This run uses the ASAP7 PDK with modified .lib files. The gates' delay, capacitance and power values were changed, so the results differ from those of the original ASAP7. The other PDK files (.lef, .gds, wire RC) are unchanged.

[src/rtl/int_ctrl.sv]
// Interrupt controller: synchronizes and latches hw interrupt levels, arbitrates them against INT/ERET
// requests and hands one request at a time to the scheduler. Optional macro INT_CTRL_ACK_TIMEOUT_EN.
module int_ctrl (
    input  logic        schi_clk,
    input  logic        schi_rst,
    input  logic [3:0]  hw_irq,
    input  logic        soft_int_req,
    input  logic [3:0]  soft_int_id,
    input  logic        eret_req,
    input  logic [15:0] cur_pc,
    input  logic        mask_we,
    input  logic [3:0]  mask_wdata,
    input  logic        int_ack,
    output logic        int_o,
    output logic [3:0]  int_id_o,
    output logic [15:0] epc_o,
    output logic        in_handler_o,
    output logic [3:0]  pending_o,
    output logic        err_o
);

    localparam logic [1:0] ST_IDLE    = 2'd0;
    localparam logic [1:0] ST_REQ     = 2'd1;
    localparam logic [1:0] ST_HANDLER = 2'd2;
    localparam logic [3:0] ID_ERET    = 4'hF;

    logic [1:0]  state_reg, state_next;
    logic [3:0]  id_reg, id_next;
    logic [15:0] epc_reg, epc_next;
    logic        err_reg, err_next;
    logic [3:0]  mask_reg;
    logic [3:0]  pending_reg, pending_next;
    logic [3:0]  pending_clr, pending_set;
    logic [3:0]  hw_edge;
    logic [3:0]  hw_ready;
    logic [1:0]  hw_sel_idx;
    logic        hw_any;
    logic        soft_valid;
    logic        ack_timeout;

    // Per-source 2-flop synchronizer plus a delayed copy for rising-edge detection.
    genvar gi;
    generate
        for (gi = 0; gi < 4; gi++) begin : g_irq
            logic sync1_reg, sync2_reg, sync_prev_reg;

            always_ff @(posedge schi_clk or negedge schi_rst) begin
                if (!schi_rst) begin
                    sync1_reg     <= 1'b0;
                    sync2_reg     <= 1'b0;
                    sync_prev_reg <= 1'b0;
                end else begin
                    sync1_reg     <= hw_irq[gi];
                    sync2_reg     <= sync1_reg;
                    sync_prev_reg <= sync2_reg;
                end
            end

            assign hw_edge[gi]      = sync2_reg & ~sync_prev_reg;
            assign pending_next[gi] = (pending_reg[gi] & ~pending_clr[gi]) | pending_set[gi] | hw_edge[gi];
        end
    endgenerate

    // Lowest set index wins among enabled pending sources.
    always_comb begin
        hw_ready   = pending_reg & mask_reg;
        hw_any     = |hw_ready;
        hw_sel_idx = 2'd0;
        for (int i = 3; i >= 0; i--) begin
            if (hw_ready[i]) begin
                hw_sel_idx = i[1:0];
            end
        end
    end

`ifdef INT_CTRL_ACK_TIMEOUT_EN
    logic [3:0] ack_cnt_reg, ack_cnt_next;

    always_comb begin
        ack_cnt_next = 4'd0;
        if (state_reg == ST_REQ && !int_ack) begin
            ack_cnt_next = ack_cnt_reg + 4'd1;
        end
    end

    always_ff @(posedge schi_clk or negedge schi_rst) begin
        if (!schi_rst) begin
            ack_cnt_reg <= 4'd0;
        end else begin
            ack_cnt_reg <= ack_cnt_next;
        end
    end

    assign ack_timeout = (state_reg == ST_REQ) && !int_ack && (ack_cnt_reg == 4'hF);
`else
    assign ack_timeout = 1'b0;
`endif

    assign soft_valid = soft_int_req && (soft_int_id != ID_ERET);

    always_comb begin
        state_next  = state_reg;
        id_next     = id_reg;
        epc_next    = epc_reg;
        err_next    = err_reg;
        pending_clr = 4'd0;
        pending_set = 4'd0;

        if (soft_int_req && soft_int_id == ID_ERET) begin
            err_next = 1'b1;
        end

        case (state_reg)
            ST_IDLE: begin
                if (eret_req) begin
                    err_next = 1'b1;
                end
                if (soft_valid) begin
                    id_next    = soft_int_id;
                    epc_next   = cur_pc;
                    state_next = ST_REQ;
                end else if (hw_any) begin
                    pending_clr = 4'b0001 << hw_sel_idx;
                    id_next     = {2'b10, hw_sel_idx};
                    epc_next    = cur_pc;
                    state_next  = ST_REQ;
                end
            end
            ST_REQ: begin
                if (soft_int_req) begin
                    err_next = 1'b1;
                end
                if (int_ack) begin
                    state_next = (id_reg == ID_ERET) ? ST_IDLE : ST_HANDLER;
                end else if (ack_timeout) begin
                    // Abandoned hw dispatch goes back into pending so it is not lost.
                    err_next   = 1'b1;
                    state_next = ST_IDLE;
                    if (id_reg[3:2] == 2'b10) begin
                        pending_set = 4'b0001 << id_reg[1:0];
                    end
                end
            end
            ST_HANDLER: begin
                if (soft_int_req) begin
                    err_next = 1'b1;
                end
                if (eret_req) begin
                    id_next    = ID_ERET;
                    state_next = ST_REQ;
                end
            end
            default: begin
                state_next = ST_IDLE;
            end
        endcase
    end

    always_ff @(posedge schi_clk or negedge schi_rst) begin
        if (!schi_rst) begin
            state_reg   <= ST_IDLE;
            id_reg      <= 4'd0;
            epc_reg     <= 16'd0;
            err_reg     <= 1'b0;
            mask_reg    <= 4'hF;
            pending_reg <= 4'd0;
        end else begin
            state_reg   <= state_next;
            id_reg      <= id_next;
            epc_reg     <= epc_next;
            err_reg     <= err_next;
            pending_reg <= pending_next;
            if (mask_we) begin
                mask_reg <= mask_wdata;
            end
        end
    end

    assign int_o        = (state_reg == ST_REQ);
    assign in_handler_o = (state_reg == ST_HANDLER);
    assign int_id_o     = id_reg;
    assign epc_o        = epc_reg;
    assign pending_o    = pending_reg;
    assign err_o        = err_reg;

endmodule

[config.mk]
export PLATFORM = asap7
export DESIGN_NAME = int_ctrl
export DESIGN_NICKNAME = d
export VERILOG_FILES = /design/src/rtl/int_ctrl.sv
export SDC_FILE = /design/constraint.sdc
export NUM_CORES = 1
export LEC_CHECK = 0
export BUFFER_PORTS_ARGS = -buffer_cell BUFx2_ASAP7_75t_R
export CORE_ASPECT_RATIO = 1.25
export CORE_MARGIN = 1
export CORE_UTILIZATION = 35
export CORNER = TC
export CTS_CLUSTER_SIZE = 16
export DETAILED_ROUTE_END_ITERATION = 16
export HOLD_SLACK_MARGIN = 10.0
export PLACE_DENSITY_LB_ADDON = 0.3
export SLEW_MARGIN = 20
export SYNTH_ARGS = -nofsm -noshare
export SYNTH_HDL_FRONTEND = slang
export SYNTH_SLANG_ARGS = --single-unit
export TC_NLDM_LIB_FILES = /design/modified/asap7sc7p5t_AO_RVT_TT_nldm_211120.lib /design/modified/asap7sc7p5t_INVBUF_RVT_TT_nldm_220122.lib /design/modified/asap7sc7p5t_OA_RVT_TT_nldm_211120.lib /design/modified/asap7sc7p5t_SIMPLE_RVT_TT_nldm_211120.lib /design/modified/asap7sc7p5t_SEQ_RVT_TT_nldm_220123.lib
[constraint.sdc]
# times in ps, capacitances in fF
create_clock -name schi_clk -period 1010 [get_ports schi_clk]
set_clock_uncertainty 15 [all_clocks]
set_input_delay 151.5 -clock schi_clk [delete_from_list [all_inputs] [get_ports schi_clk]]
set_output_delay 151.5 -clock schi_clk [all_outputs]
set_load 0.5 [all_outputs]
[asap7_excerpts/config.mk]
# From asap7/config.mk (excerpt)
# A value set with ?= is a default, which the design's own settings replace.
export DONT_USE_CELLS          = *x1p*_ASAP7* *xp*_ASAP7*
export DONT_USE_CELLS          += SDF* ICG*
export IO_PLACER_H             ?= M4
export IO_PLACER_V             ?= M5
export PLACE_DENSITY ?= 0.60
export MIN_ROUTING_LAYER       ?= M2
export MIN_CLK_ROUTING_LAYER   ?= M4
export MAX_ROUTING_LAYER       ?= M7
[asap7_excerpts/tech.lef]
# From asap7/lef/asap7_tech_1x_201209.lef (excerpt)
LAYER M1
  TYPE ROUTING ;
  DIRECTION VERTICAL ;
  PITCH 0.036 ;
  WIDTH 0.018 ;
END M1
LAYER M2
  TYPE ROUTING ;
  DIRECTION HORIZONTAL ;
  WIDTH 0.018 ;
  PITCH 0.045 0.036 ;
END M2
LAYER M3
  TYPE ROUTING ;
  DIRECTION VERTICAL ;
  PITCH 0.036 ;
  WIDTH 0.018 ;
END M3
LAYER M4
  TYPE ROUTING ;
  DIRECTION HORIZONTAL ;
  PITCH 0.048 ;
  WIDTH 0.024 ;
END M4
LAYER M5
  TYPE ROUTING ;
  DIRECTION VERTICAL ;
  PITCH 0.048 ;
  WIDTH 0.024 ;
END M5
LAYER M6
  TYPE ROUTING ;
  DIRECTION HORIZONTAL ;
  PITCH 0.064 ;
  WIDTH 0.032 ;
END M6
LAYER M7
  TYPE ROUTING ;
  DIRECTION VERTICAL ;
  PITCH 0.064 ;
  WIDTH 0.032 ;
  TYPE ROUTING ;
  DIRECTION VERTICAL ;
END M7
# From asap7/lef/asap7sc7p5t_28_R_1x_220121a.lef (excerpt)
SITE asap7sc7p5t
  CLASS CORE ;
  SIZE 0.054 BY 0.270 ;
END asap7sc7p5t
[asap7_excerpts/setRC.tcl]
# From asap7/setRC.tcl (excerpt)
# Resistance in kohm and capacitance in fF, per um of wire. Final timing uses extracted values instead.
set_layer_rc -layer M2 -resistance 4.62311E-02 -capacitance 1.84542E-01
set_layer_rc -layer M3 -resistance 3.63251E-02 -capacitance 1.53955E-01
set_layer_rc -layer M4 -resistance 2.03083E-02 -capacitance 1.89434E-01
set_layer_rc -layer M5 -resistance 1.93005E-02 -capacitance 1.71593E-01
set_layer_rc -layer M6 -resistance 1.18619E-02 -capacitance 1.76146E-01
set_layer_rc -layer M7 -resistance 1.25311E-02 -capacitance 1.47030E-01
set_wire_rc -signal -resistance 3.23151E-02 -capacitance 1.73323E-01
set_wire_rc -clock -resistance 5.13971E-02 -capacitance 1.44549E-01
[asap7_excerpts/modified/cells.lib]
/* Modified .lib (not the original ASAP7 values) */
/* An excerpt, not the whole library; the values are the modified ones that the flow read. It holds,
   for a selection of cell families, the type with the most instances after synthesis of the first
   run. Some cells of the worst setup path after synthesis of the first run are included. Some of
   that path's arcs have their delay table, with only the index points near the path's slews and
   loads. Further tables are examples, with their first few index points only. Units and nominal
   conditions, the same in each file, are given once. Other cells, attributes and tables are
   omitted. */
/* /design/modified/asap7sc7p5t_AO_RVT_TT_nldm_211120.lib (modified) */
library (asap7sc7p5t_AO_RVT_TT_nldm_211120) {
  delay_model : table_lookup;
  capacitive_load_unit (1,ff);
  leakage_power_unit : "1pW";
  time_unit : "1ps";
  voltage_unit : "1V";
  nom_voltage : 0.7;
  lu_table_template (delay_template_7x7_x1) {
    variable_1 : input_net_transition;
    variable_2 : total_output_net_capacitance;
  }
  cell (AO21x1_ASAP7_75t_R) {
    area : 0.08748;
    leakage_power () {
      value : 103.133;
    }
    pin (Y) {
      direction : output;
      function : "(A1 * A2) + (B)";
      max_capacitance : 46.08;
      timing () {
        related_pin : "A1";
        timing_sense : positive_unate;
        timing_type : combinational;
        cell_rise (delay_template_7x7_x1) {
          index_1 ("5, 10");
          index_2 ("0.72, 1.44");
          values ( \
            "27.0939, 32.4117", \
            "28.8942, 34.2094" \
          );
        }
      }
    }
    pin (A1) {
      direction : input;
      capacitance : 0.600507;
      rise_capacitance : 0.600507;
      fall_capacitance : 0.591277;
    }
    pin (A2) {
      direction : input;
      capacitance : 0.615622;
      rise_capacitance : 0.615622;
      fall_capacitance : 0.615179;
    }
    pin (B) {
      direction : input;
      capacitance : 0.616396;
      rise_capacitance : 0.609671;
      fall_capacitance : 0.616396;
    }
  }
}
/* /design/modified/asap7sc7p5t_INVBUF_RVT_TT_nldm_220122.lib (modified) */
library (asap7sc7p5t_INVBUF_RVT_TT_nldm_211120) {
  lu_table_template (delay_template_7x7_x1) {
    variable_1 : input_net_transition;
    variable_2 : total_output_net_capacitance;
  }
  cell (BUFx2_ASAP7_75t_R) {
    area : 0.0729;
    leakage_power () {
      value : 185.539;
    }
    pin (Y) {
      direction : output;
      function : "A";
      max_capacitance : 92.16;
      timing () {
        related_pin : "A";
        timing_sense : positive_unate;
        timing_type : combinational;
        cell_rise (delay_template_7x7_x1) {
          index_1 ("20, 40");
          index_2 ("2.88, 5.76");
          values ( \
            "31.8938, 39.4189", \
            "38.8, 46.4036" \
          );
        }
      }
    }
    pin (A) {
      direction : input;
      capacitance : 0.470166;
      rise_capacitance : 0.470166;
      fall_capacitance : 0.470122;
    }
  }
  cell (BUFx3_ASAP7_75t_R) {
    area : 0.08748;
    pin (Y) {
      direction : output;
      function : "A";
      max_capacitance : 92.16;
      timing () {
        related_pin : "A";
        timing_sense : positive_unate;
        timing_type : combinational;
        cell_rise (delay_template_7x7_x1) {
          index_1 ("10, 20");
          index_2 ("2.88, 5.76");
          values ( \
            "24.3789, 29.6523", \
            "28.4633, 33.7013" \
          );
        }
      }
    }
    pin (A) {
      direction : input;
      capacitance : 0.554039;
      rise_capacitance : 0.554039;
      fall_capacitance : 0.554018;
    }
  }
  cell (INVx1_ASAP7_75t_R) {
    area : 0.04374;
    leakage_power () {
      value : 70.0876;
    }
    pin (Y) {
      direction : output;
      function : "!A";
      max_capacitance : 46.08;
      timing () {
        related_pin : "A";
        timing_sense : negative_unate;
        timing_type : combinational;
        cell_rise (delay_template_7x7_x1) {
          index_1 ("5, 10, 20");
          index_2 ("0.72, 1.44");
          values ( \
            "9.18651, 13.0889", \
            "11.5701, 15.4491", \
            "15.419, 20.3072" \
          );
        }
      }
    }
    pin (A) {
      direction : input;
      capacitance : 0.663323;
      rise_capacitance : 0.663323;
      fall_capacitance : 0.663022;
    }
  }
}
/* /design/modified/asap7sc7p5t_OA_RVT_TT_nldm_211120.lib (modified) */
library (asap7sc7p5t_OA_RVT_TT_nldm_211120) {
  lu_table_template (delay_template_7x7_x1) {
    variable_1 : input_net_transition;
    variable_2 : total_output_net_capacitance;
  }
  power_lut_template (power_template_7x7_x1) {
    variable_1 : input_transition_time;
    variable_2 : total_output_net_capacitance;
  }
  cell (OA211x2_ASAP7_75t_R) {
    area : 0.11664;
    pin (Y) {
      direction : output;
      function : "(A1 * B * C) + (A2 * B * C)";
      max_capacitance : 92.16;
      timing () {
        related_pin : "A2";
        timing_sense : positive_unate;
        timing_type : combinational;
        cell_rise (delay_template_7x7_x1) {
          index_1 ("40, 80, 160");
          index_2 ("1.44, 2.88");
          values ( \
            "54.1245, 60.3762", \
            "65.9276, 72.3854", \
            "81.793, 88.4719" \
          );
        }
      }
    }
    pin (A1) {
      direction : input;
      capacitance : 0.439283;
      rise_capacitance : 0.434811;
      fall_capacitance : 0.439283;
    }
    pin (A2) {
      direction : input;
      capacitance : 0.465217;
      rise_capacitance : 0.464986;
      fall_capacitance : 0.465217;
    }
    pin (B) {
      direction : input;
      capacitance : 0.354431;
      rise_capacitance : 0.354431;
      fall_capacitance : 0.348794;
    }
    pin (C) {
      direction : input;
      capacitance : 0.364009;
      rise_capacitance : 0.364009;
      fall_capacitance : 0.35627;
    }
  }
  cell (OA21x2_ASAP7_75t_R) {
    area : 0.10206;
    leakage_power () {
      value : 154.705;
    }
    pin (Y) {
      direction : output;
      function : "(A1 * B) + (A2 * B)";
      max_capacitance : 92.16;
      timing () {
        related_pin : "A2";
        timing_sense : positive_unate;
        timing_type : combinational;
        cell_rise (delay_template_7x7_x1) {
          index_1 ("10, 20, 40");
          index_2 ("1.44, 2.88");
          values ( \
            "33.3775, 38.9617", \
            "38.1239, 43.7591", \
            "46.296, 52.0085" \
          );
        }
      }
      internal_power () {
        related_pin : "B";
        when : "(!A1 * A2)";
        rise_power (power_template_7x7_x1) {
          index_1 ("5, 10");
          index_2 ("1.44, 2.88");
          values ( \
            "0.302072, 0.31667", \
            "0.295632, 0.30979" \
          );
        }
      }
    }
    pin (A1) {
      direction : input;
      capacitance : 0.499216;
      rise_capacitance : 0.49243;
      fall_capacitance : 0.499216;
    }
    pin (A2) {
      direction : input;
      capacitance : 0.526402;
      rise_capacitance : 0.525532;
      fall_capacitance : 0.526402;
    }
    pin (B) {
      direction : input;
      capacitance : 0.515389;
      rise_capacitance : 0.515389;
      fall_capacitance : 0.5086;
    }
  }
}
/* /design/modified/asap7sc7p5t_SIMPLE_RVT_TT_nldm_211120.lib (modified) */
library (asap7sc7p5t_SIMPLE_RVT_TT_nldm_211120) {
  lu_table_template (delay_template_7x7_x1) {
    variable_1 : input_net_transition;
    variable_2 : total_output_net_capacitance;
  }
  power_lut_template (power_template_7x7_x1) {
    variable_1 : input_transition_time;
    variable_2 : total_output_net_capacitance;
  }
  cell (AND2x4_ASAP7_75t_R) {
    area : 0.1458;
    leakage_power () {
      value : 473.325;
    }
    pin (Y) {
      direction : output;
      function : "(A * B)";
      max_capacitance : 184.32;
    }
    pin (A) {
      direction : input;
      capacitance : 0.981907;
      rise_capacitance : 0.981907;
      fall_capacitance : 0.960134;
    }
    pin (B) {
      direction : input;
      capacitance : 0.94696;
      rise_capacitance : 0.946032;
      fall_capacitance : 0.94696;
    }
  }
  cell (AND4x2_ASAP7_75t_R) {
    area : 0.11664;
    pin (Y) {
      direction : output;
      function : "(A * B * C * D)";
      max_capacitance : 92.16;
      timing () {
        related_pin : "D";
        timing_sense : positive_unate;
        timing_type : combinational;
        cell_rise (delay_template_7x7_x1) {
          index_1 ("5, 10");
          index_2 ("2.88, 5.76");
          values ( \
            "71.0115, 84.4238", \
            "72.6714, 86.0871" \
          );
        }
      }
    }
    pin (A) {
      direction : input;
      capacitance : 0.570338;
      rise_capacitance : 0.569409;
      fall_capacitance : 0.570338;
    }
    pin (B) {
      direction : input;
      capacitance : 0.529109;
      rise_capacitance : 0.529109;
      fall_capacitance : 0.518613;
    }
    pin (C) {
      direction : input;
      capacitance : 0.526736;
      rise_capacitance : 0.526736;
      fall_capacitance : 0.514977;
    }
    pin (D) {
      direction : input;
      capacitance : 0.543183;
      rise_capacitance : 0.543183;
      fall_capacitance : 0.531003;
    }
  }
  cell (NAND2x1_ASAP7_75t_R) {
    area : 0.08748;
    leakage_power () {
      value : 124.08;
    }
    pin (Y) {
      direction : output;
      function : "(!A) + (!B)";
      max_capacitance : 46.08;
      timing () {
        related_pin : "A";
        timing_sense : negative_unate;
        timing_type : combinational;
        cell_rise (delay_template_7x7_x1) {
          index_1 ("5, 10, 20");
          index_2 ("0.72, 1.44, 2.88");
          values ( \
            "16.1883, 20.8124, 29.8316", \
            "18.8643, 23.6402, 32.6293", \
            "24.5711, 29.257, 38.3574" \
          );
        }
      }
      internal_power () {
        related_pin : "B";
        rise_power (power_template_7x7_x1) {
          index_1 ("5, 10");
          index_2 ("0.72, 1.44");
          values ( \
            "0.317988, 0.330637", \
            "0.305478, 0.315388" \
          );
        }
      }
    }
    pin (A) {
      direction : input;
      capacitance : 1.0694;
      rise_capacitance : 1.0694;
      fall_capacitance : 1.03029;
    }
    pin (B) {
      direction : input;
      capacitance : 1.06956;
      rise_capacitance : 1.06795;
      fall_capacitance : 1.06956;
    }
  }
  cell (NOR2x1_ASAP7_75t_R) {
    area : 0.08748;
    leakage_power () {
      value : 76.3184;
    }
    pin (Y) {
      direction : output;
      function : "(!A * !B)";
      max_capacitance : 46.08;
      timing () {
        related_pin : "A";
        timing_sense : negative_unate;
        timing_type : combinational;
        cell_rise (delay_template_7x7_x1) {
          index_1 ("5, 10, 20");
          index_2 ("0.72, 1.44, 2.88");
          values ( \
            "17.5677, 22.8784, 33.3405", \
            "20.4138, 25.7664, 36.2829", \
            "24.9326, 30.8887, 41.4616" \
          );
        }
      }
    }
    pin (A) {
      direction : input;
      capacitance : 1.11151;
      rise_capacitance : 1.06975;
      fall_capacitance : 1.11151;
    }
    pin (B) {
      direction : input;
      capacitance : 1.12907;
      rise_capacitance : 1.12907;
      fall_capacitance : 1.12633;
    }
  }
  cell (OR2x2_ASAP7_75t_R) {
    area : 0.08748;
    pin (Y) {
      direction : output;
      function : "(A) + (B)";
      max_capacitance : 92.16;
      timing () {
        related_pin : "B";
        timing_sense : positive_unate;
        timing_type : combinational;
        cell_rise (delay_template_7x7_x1) {
          index_1 ("20, 40");
          index_2 ("1.44, 2.88, 5.76");
          values ( \
            "42.6541, 48.9141, 60.19", \
            "53.0228, 59.4166, 70.808" \
          );
        }
      }
    }
    pin (A) {
      direction : input;
      capacitance : 0.420575;
      rise_capacitance : 0.41123;
      fall_capacitance : 0.420575;
    }
    pin (B) {
      direction : input;
      capacitance : 0.432234;
      rise_capacitance : 0.432234;
      fall_capacitance : 0.431234;
    }
  }
  cell (OR3x1_ASAP7_75t_R) {
    area : 0.08748;
    leakage_power () {
      value : 83.9685;
    }
    pin (Y) {
      direction : output;
      function : "(A) + (B) + (C)";
      max_capacitance : 46.08;
    }
    pin (A) {
      direction : input;
      capacitance : 0.490952;
      rise_capacitance : 0.490952;
      fall_capacitance : 0.489212;
    }
    pin (B) {
      direction : input;
      capacitance : 0.459041;
      rise_capacitance : 0.449647;
      fall_capacitance : 0.459041;
    }
    pin (C) {
      direction : input;
      capacitance : 0.459279;
      rise_capacitance : 0.449008;
      fall_capacitance : 0.459279;
    }
  }
  cell (TIEHIx1_ASAP7_75t_R) {
    area : 0.04374;
    leakage_power () {
      value : 1.17496;
    }
    pin (H) {
      direction : output;
      function : "1";
    }
  }
}
/* /design/modified/asap7sc7p5t_SEQ_RVT_TT_nldm_220123.lib (modified) */
library (asap7sc7p5t_SEQ_RVT_TT_nldm_220123) {
  lu_table_template (delay_template_7x7) {
    variable_1 : input_net_transition;
    variable_2 : total_output_net_capacitance;
  }
  power_lut_template (passive_power_template_7x1) {
    variable_1 : input_transition_time;
  }
  cell (DFFASRHQNx1_ASAP7_75t_R) {
    area : 0.37908;
    leakage_power () {
      value : 233.73;
    }
    pin (QN) {
      direction : output;
      function : "IQN";
      max_capacitance : 46.08;
      timing () {
        related_pin : "CLK";
        timing_sense : non_unate;
        timing_type : rising_edge;
        cell_rise (delay_template_7x7) {
          index_1 ("5, 10");
          index_2 ("0.72, 1.44");
          values ( \
            "89.2376, 98.2623", \
            "92.2386, 101.26" \
          );
        }
      }
    }
    pin (CLK) {
      direction : input;
      capacitance : 0.407351;
      rise_capacitance : 0.407351;
      fall_capacitance : 0.405764;
      internal_power () {
        when : "(!D * !RESETN * !SETN * !QN)";
        rise_power (passive_power_template_7x1) {
          index_1 ("5, 10, 20");
          values ( \
            "0.395181, 0.39088, 0.383657" \
          );
        }
      }
    }
    pin (D) {
      direction : input;
      capacitance : 0.494278;
      rise_capacitance : 0.494278;
      fall_capacitance : 0.491704;
    }
    pin (RESETN) {
      direction : input;
      capacitance : 0.651015;
      rise_capacitance : 0.651015;
      fall_capacitance : 0.648845;
    }
    pin (SETN) {
      direction : input;
      capacitance : 0.949916;
      rise_capacitance : 0.947971;
      fall_capacitance : 0.949916;
    }
    ff (IQN,IQNN) {
      clear : "!SETN";
      clocked_on : "CLK";
      next_state : "!D";
      preset : "!RESETN";
    }
  }
}
Results with the modified .lib:
Cells and area after synthesis of the first run, for the excerpt's cell types
cells by type
  library cell      count  total area (µm²)
  DFFASRHQNx1       43     16.300
  INVx1             38     1.662
  NAND2x1           22     1.925
  OA21x2            21     2.143
  AO21x1            9      0.787
  NOR2x1            5      0.437
  OR3x1             4      0.350
  BUFx2             3      0.219
  AND2x4            2      0.292
  BUFx3             2      0.175
  OR2x2             2      0.175
  AND4x2            1      0.117
  OA211x2           1      0.117
  TIEHIx1           1      0.044
  other types (12)  21     2.654
  total             175    27.396

Slew, load and delay along the worst setup path after synthesis of the first run
Ideal clock, no wire load.

launch
  path type = input -> register
  arrival at the input port = 151.5 ps

arcs
  library cell  pins     edge in and out  slew at the input (ps)  output load (fF)  cell delay (ps)  arrival at the output (ps)
  AND4x2        D -> Y   rise -> rise     0.0                     3.35              71.5             223.0
  OA211x2       A2 -> Y  rise -> rise     44.7                    1.05              53.8             276.9
  OR2x2         B -> Y   rise -> rise     20.1                    0.55              38.8             315.7
  BUFx3         A -> Y   rise -> rise     16.8                    5.44              31.8             347.5
  BUFx2         A -> Y   rise -> rise     25.2                    5.26              39.9             387.4
  OA21x2        A2 -> Y  rise -> rise     33.7                    0.49              40.0             427.4

end of the path
  arrival = 427.4 ps
  required time = 956.4 ps
  setup slack = 529.0 ps

Results with the modified .lib:
==> reports/metrics.cfg, run 1 <==
[floorplan]
coreArea_um2=76.6
die_y_um=11.9
initial_core_util_pct=35.8
row_count=36
io-pin-count=61
die_area_um2=118
fp.dieW_um=9.91

[timing]
setup_viol=0
min_period_ps=531
tns_ps=0
final_hold_viol_count=0
worst_slew_pin_slew_ps=219
slew_headroom_pct=31.7
whs_ps=45.6
max_freq_mhz=1880
grt_setup_unrepaired=false
maxSlewViolCount=0
finalCritPeriodShare_pct=52.6

[yosys]
synth_cells=175
ys_types=26
yosys_warnings=1
syn_area_um2=27.4
ys_seq_area_share_pct=59.5
synth-seq-cells=43
postSynthAreaPerCell_um2=0.157

[layout]
layout_common_cells=BUFx2, DFFASRHQNx1, TIEHIx1, INVx1, NAND2x1
n_antenna_cell=0
fin_nets=312
layout_commonest_cell=BUFx2
synthToLayoutAreaGrowth_pct=32.0
largest_reg_flops=16
drive_above_1_share_pct=36.6

[pwr]
p_switching_w=0.0000629
ir_drop_mv=1.26
switching_share_pct=25.6
powerDensity_nw_per_um2=6790
p_leak_nw=23.4
total_power_w=0.000245
intPower_w=0.000183
pwr-share-seq_pct=46.9
clkPwrFrac_pct=14.0
comb_power_share_pct=39.0

[routing]
drt-total-wl_um=475
via_per_inst=5.18
drt.antenna.violating_nets=0
first_pass_iters=2
drt_iter0_markers=59
drcViolationCount=0
wl_per_cell_um=1.35
vias=1819

[setup_path]
cpPeakStageDelay_ps=145
end_kind=register
worst_ep_arrival_time_ps=553
path_cells=OA22x2 > OA211x2 > OR2x2 > BUFx3 > NAND2x1 > OA21x2
crit_fanout=33
crit_type=register to register
startpoint_type=register
cp_top_family=compound AO/OA/AOI/OAI gates
path_buf_inv=1
critPathRequiredTime_ps=1032
critPathSlowestCell=DFFASRHQNx1

[global_route]
first_global_vias=1829
grt_pass1_wl_um=788
overflow=0
grt_max_degree=44
grt_use_total_pct=5.22

[hold_path]
hold_path.class=primary input to register

[clock_tree]
cts_tree=built
cts_resized=0
htreeDepth=2
numCtsBuffers=5
postCtsHoldBufs=0
clockBufferDepth=2
cts_root_buffer=BUFx2
clock_latency_ps=68
path_clk_slew_ps=48
cts_sinks=43
cts_setup_buffers=0

[placed_design]
io_buffers=60
place_hpwl_um=363
gp_congestion=0.493

[flow_run]
maxCapViolCount=0

[status]
status=complete, no violations

## cells in the mapped netlist
cell type / instances / area, um2
AO21x1: 9 / 0.787
NOR3x1: 1 / 0.160
AO22x1: 2 / 0.262
BUFx2: 3 / 0.219
OA21x2: 21 / 2.14
NAND2x1: 22 / 1.92
AO32x1: 1 / 0.117
INVx1: 38 / 1.66
OA211x2: 1 / 0.117
INVx2: 1 / 0.0583
AO221x1: 3 / 0.437
OA22x2: 2 / 0.292
AOI211x1: 1 / 0.175
NOR2x2: 1 / 0.146
OR4x1: 3 / 0.306
DFFASRHQNx1: 43 / 16.3
BUFx6f: 2 / 0.292
OR2x2: 2 / 0.175
AOI21x1: 2 / 0.233
OR3x1: 4 / 0.350
BUFx3: 2 / 0.175
AND2x4: 2 / 0.292
AND2x2: 2 / 0.175
NOR2x1: 5 / 0.437
TIEHIx1: 1 / 0.0437
AND4x2: 1 / 0.117
## cell type report
type                    instances  area (um2)
fillers                       419        40.5
flip-flops and latches         43        16.3
multi-input cells              85        8.65
repair buffers                 61        4.46
well taps                      72        2.10
tie cells                      43        1.88
inverters                      39        1.72
clock buffers                   7        1.01
clock inverters                 1      0.0583
## logic make-up after synthesis
logic type	after synthesis	synth area share, %
AO/OA/AOI/OAI	42	16.7
buffers and inverters	46	8.78
flip-flops	43	59.5
other	1	0.160
AND/OR/NAND/NOR	43	14.9
## worst register-to-register path, stage delays in order (launching register included)
cell and delay, ps:
DFFASRHQNx1 145, OA22x2 70, OA211x2 63, OR2x2 48, BUFx3 60, NAND2x1 57
OA21x2 43
## per-layer routing
| layer | track usage, % | vias up | wire (um) |
|---|---|---|---|
| M7 | 0 | - | 0 |
| M1 | - | 709 | - |
| M4 | 2.41 | 43 | 44 |
| M5 | 3.20 | 0 | 50 |
| M6 | 0 | 0 | 0 |
| M3 | 10.4 | 99 | 217 |
| M2 | 9.86 | 968 | 162 |
## power by group through the flow
| stage | Sequential, W | Clock [W] | Combinational (W) |
|---|---|---|---|
| floorplan | 0.000115 | 0 | 0.0000799 |
| global route | 0.000116 | 0.0000365 | 0.000101 |
| CTS | 0.000115 | 0.0000353 | 0.0000968 |
| global placement | 0.000118 | 0 | 0.0000961 |
| finish | 0.000115 | 0.0000344 | 0.0000958 |
| detailed placement | 0.000118 | 0 | 0.0000965 |
## stage by stage
stage               setup WS [ps]  instance area [um2]  instances  util, %
detailed placement            462                 35.1        343     45.8
finish                        479                 36.2        351     47.2
global route                  468                 36.2        351     47.2
floorplan                     529                 29.2        217        -
global placement              465                 35.1        343     45.8
CTS                           481                 36.2        351     47.2
## final timing paths
check | slack (ps) | from | endpoint | depth (start not counted)
max | 479 | mask_reg[2]$_DFFE_PN1P_ | epc_o[6]$_DFFE_PN0P_ | 6
min | 46 | hw_irq[2] | g_irq[2].sync1_reg$_DFF_PN0_ | 1
min in group asynchronous | 67 | schi_rst | g_irq[2].sync1_reg$_DFF_PN0_ | 1
max in group asynchronous | 773 | schi_rst | mask_reg[0]$_DFFE_PN1P_ | 1
min reg2reg | 56 | g_irq[1].sync1_reg$_DFF_PN0_ | g_irq[1].sync2_reg$_DFF_PN0_ | 1
max reg2reg | 479 | mask_reg[2]$_DFFE_PN1P_ | epc_o[6]$_DFFE_PN0P_ | 6
Power figures use the tool's default switching activity.
==> run 2, diff against run 1 <==
- clock period: 1010 -> 505 ps (I/O delays scaled with it)
Results with the modified .lib:
==> run 2 against run 1 <==
Against the previous run:
- sequential share of layout area decreased by 3.0 points
- critical path depth unchanged
- non-clock buffer count increased by 34
- utilization increased by 3.3 points
- combinational power increased by 110%
- flip-flop and latch count unchanged
- maximum frequency increased by 11%
- critical path type unchanged
- clock power increased by 92%
- sequential power increased by 100%
- power increased by 100%
- first-iteration DRC count decreased by 32%
- largest cell class unchanged
- hold slack got worse by 34 ps
==> reports/metrics.cfg, run 2 (synthesis results as in run 1) <==
[status]
status=complete, no violations

[floorplan]
io-pin-count=61
die_y_um=11.9
row_count=36
coreArea_um2=76.6
initial_core_util_pct=35.8
fp.dieW_um=9.91
die_area_um2=118

[placed_design]
place_ws_ps=38.6
io_buffers=60
place_hpwl_um=374
gp_congestion=0.500

[global_route]
overflow=0
grt_max_degree=44
grt_pass1_wl_um=835
first_global_vias=2046
grt_use_total_pct=5.50

[layout]
synthToLayoutAreaGrowth_pct=41.4
largest_reg_flops=16
drive_above_1_share_pct=43.5
n_antenna_cell=0
fin_nets=346
layout_common_cells=BUFx2, DFFASRHQNx1, TIEHIx1, INVx1, NAND2x1
layout_commonest_cell=BUFx2
fillers=428

[routing]
drcViolationCount=0
wl_m4_um=44
wl_m3_um=245
first_pass_iters=2
drt-total-wl_um=494
via_per_inst=5.15
vias=1981
drt.antenna.violating_nets=0
wl_per_cell_um=1.28
wl_m2_um=159
drt_iter0_markers=40

[flow_run]
maxCapViolCount=0

[hold_path]
hold_path.class=primary input to asynchronous set/reset pin

[setup_path]
worst_ep_arrival_time_ps=502
critPathRequiredTime_ps=529
startpoint_type=register
reg2reg_depth=6
end_kind=register
crit_type=register to register
crit_fanout=33

[pwr]
ir_drop_mv=2.66
powerDensity_nw_per_um2=12800
total_power_w=0.000496
p_leak_nw=26.8

[timing]
fin_ws_ps=27.0
min_period_ps=478
max_freq_mhz=2090
slew_headroom_pct=28.3
worst_slew_pin_slew_ps=230
tns_ps=0
setup_viol=0
final_hold_viol_count=0
finalCritPeriodShare_pct=94.6
maxSlewViolCount=0
whs_ps=11.1
grt_setup_unrepaired=false

[clock_tree]
clock_latency_ps=67
cts_sinks=43
cts_tree=built
cts_root_buffer=BUFx2
htreeDepth=2
numCtsBuffers=5
path_clk_slew_ps=43
cts_resized=0
clockBufferDepth=2

[run 2: routing by layer]
metal  GRT usage [%]  share of wire, %
M2              9.89                32
M3              11.9                50
M7                 0                 0
M6                 0                 0
M4              2.48               8.9
M5              2.69               8.9
[run 2: path summary, 6_finish.rpt]
| check | slack, ps | end | startpoint |
|---|---|---|---|
| setup / recovery | 27 | epc_o[0]$_DFFE_PN0P_ | mask_reg[3]$_DFFE_PN1P_ |
| hold / removal | 11 | g_irq[2].sync_prev_reg$_DFF_PN0_ | schi_rst |
| setup reg to reg | 27 | epc_o[0]$_DFFE_PN0P_ | mask_reg[3]$_DFFE_PN1P_ |
| hold reg to reg | 65 | g_irq[2].sync2_reg$_DFF_PN0_ | g_irq[2].sync1_reg$_DFF_PN0_ |
| max in group asynchronous | 320 | mask_reg[2]$_DFFE_PN1P_ | schi_rst |
| min in group schi_clk | 13 | int_id_o[2]$_DFFE_PN0P_ | soft_int_id[2] |
[run 2: power breakdown]
group / internal [W] / leakage [nW] / switching, W
clock network: 0.0000369 / 1.81 / 0.0000292
logic: 0.000129 / 18.5 / 0.0000698
registers: 0.000204 / 6.47 / 0.0000266
total: 0.000370 / 26.8 / 0.000126
[run 2: final cells by class]
class	instances	area [um2]	area share, %
multi-input combinational	85	8.65	22.3
clock buffer	8	1.04	2.67
tie	43	1.88	4.86
timing repair buffer	95	7.06	18.2
tap	72	2.10	5.42
inverter	39	1.72	4.44
sequential	43	16.3	42.1
[run 2: per-stage QoR]
step / util (%) / cell area (um2) / instances
2_1_floorplan: - / 29.2 / 217
5_1_grt: 50.6 / 38.7 / 385
3_3_place_gp: 46.3 / 35.5 / 347
3_5_place_dp: 46.3 / 35.5 / 347
6_report: 50.6 / 38.7 / 385
4_1_cts: 50.5 / 38.7 / 384
[run 2: timing repair]
action                                  in CTS  in global routing
endpoints found under the setup margin       0                  0
hold buffers                                29                  1
setup buffers                                0                  0
hold endpoints to repair                    63                  1
[run 2: worst max-delay path, cell delays in order (launching register included)]
cell         delay [ps]
DFFASRHQNx1         131
OA22x2               67
OA211x2              62
OR2x2                51
BUFx6f               41
NAND2x1              33
OA21x2               40
==> run 3, diff against run 2 <==
- clock period: 505 -> 440 ps (I/O delays scaled with it)
Results with the modified .lib:
==> run 3 against run 2 <==
Against the previous run:
- clock power down 16%
- register-to-register slack worse by 25 ps
- routed wire length up 6.5%
- cell count up 6.2%
- maximum frequency up 9.2%
- global-route usage up 0.25 points
- flip-flop and latch count unchanged
- count of clock-buffer cells in the layout down 2
- setup slack worse by 25 ps
- critical path type unchanged
==> reports/metrics.cfg, run 3 (synthesis results as in run 1) <==
[layout]
n_antenna_cell=0
largest_reg_flops=16
multi_input_area_um2=8.91
synthToLayoutAreaGrowth_pct=49.3
drive_above_1_share_pct=48.4
fin_nets=370
layout_commonest_cell=BUFx2
seq_area_um2=16.3
fillers=435
layout_common_cells=BUFx2, DFFASRHQNx1, TIEHIx1, INVx1, OA21x2
fin_area_um2=40.9

[floorplan]
row_count=36
coreArea_um2=76.6
initial_core_util_pct=35.8
die_y_um=11.9
fp.dieW_um=9.91
die_area_um2=118
io-pin-count=61

[placed_design]
place_hpwl_um=405
dpl_cell_area_um2=36.7
gp_congestion=0.499
io_buffers=60

[routing]
via_per_inst=4.92
drcViolationCount=0
wl_per_cell_um=1.29
vias=2014
wl_m2_um=179
drt_iter0_markers=52
drt.antenna.violating_nets=0
first_pass_iters=2
wl_m3_um=261
drt-total-wl_um=526
wl_m4_um=48

[clock_tree]
numCtsBuffers=5
cts_sinks=43
clockBufferDepth=2
cts_tree=built
path_clk_slew_ps=47
htreeDepth=2
clock_latency_ps=68
cts_root_buffer=BUFx2

[timing]
final_hold_viol_count=0
max_freq_mhz=2280
worst_slew_pin_slew_ps=214
tns_ps=0
finalCritPeriodShare_pct=99.5
setup_viol=0
maxSlewViolCount=0
grt_setup_unrepaired=true
min_period_ps=438
slew_headroom_pct=33.2

[setup_path]
critPathRequiredTime_ps=465
cpPeakStageDelay_ps=118
crit_fanout=14
critPathSlowestCell=DFFASRHQNx1
end_kind=register
worst_ep_arrival_time_ps=462
path_cells=OA22x2 > OA211x2 > OR2x6 > BUFx12f > NAND2x2 > OA21x2
crit_type=register to register
startpoint_type=register

[flow_run]
maxCapViolCount=0

[global_route]
grt_pass1_wl_um=873
grt_use_total_pct=5.75
first_global_vias=2039
grt_max_degree=44
overflow=0

[pwr]
powerDensity_nw_per_um2=14500
ir_drop_mv=2.48
p_leak_nw=30.5

[status]
status=complete, no violations

[hold_path]
hold_path.class=primary input to register

[run 3: critical path: cells and delay by family, from the launching register on]
family          cells  cell delay, ps
flops               1             118
buf+inv             1              33
compound gates      3             160
simple gates        2              80
[run 3: cell type report]
cell class / count / share of cell area [%]
clock inverter: 2 / 0.321
tap: 72 / 5.13
multi-input combinational: 85 / 21.8
clock buffer: 6 / 1.32
inverter: 39 / 4.21
sequential: 43 / 39.9
timing repair buffer: 119 / 22.8
tie: 43 / 4.60
[run 3: stage by stage]
step	util [%]	hold slack (ps)	total power (W)	setup slack, ps	std cells
after detailed placement	47.9	53.5	0.000520	-0.130	358
after global routing	53.4	10.5	0.000613	-6.93	409
final	53.4	13.5	0.000592	2.13	409
after CTS	52.8	10.8	0.000586	0.607	406
after global placement	47.9	53.2	0.000518	3.94	358
after floorplan	-	4.60	0.000464	-15.3	217
[run 3: worst paths after layout]
path,slack [ps],startpoint,depth (start not counted),end
min in group asynchronous,23,schi_rst,3,state_reg[1]$_DFFE_PN0P_
worst min register to register,64,g_irq[1].sync1_reg$_DFF_PN0_,1,g_irq[1].sync2_reg$_DFF_PN0_
worst min-delay path,13,eret_req,3,state_reg[1]$_DFFE_PN0P_
worst max register to register,2,pending_o[1]$_DFF_PN0_,6,epc_o[6]$_DFFE_PN0P_
worst max-delay path,2,pending_o[1]$_DFF_PN0_,6,epc_o[6]$_DFFE_PN0P_
max in group asynchronous,252,schi_rst,3,mask_reg[0]$_DFFE_PN1P_
[run 3: power by group]
part	internal (W)	switching, W	total, W
Sequential	0.000234	0.0000279	0.000262
Combinational	0.000181	0.0000932	0.000275
Clock	0.0000211	0.0000343	0.0000554
[run 3: metal layers]
layer	part of all wire (%)	up-vias	GRT usage (%)
M1	-	825	-
M2	34	1037	11.2
M3	50	107	12.3
M4	9.1	45	2.20
M5	7.0	0	2.51
M6	0	0	0
M7	0	-	0
[run 3: what timing repair did]
action / CTS / global route
setup buffers: 2 / 2
gates resized for setup: 2 / 3
endpoints found under the hold margin: 67 / 2
pin swaps: 0 / 2
hold buffers: 38 / 1
endpoints found under the setup margin: 12 / 16
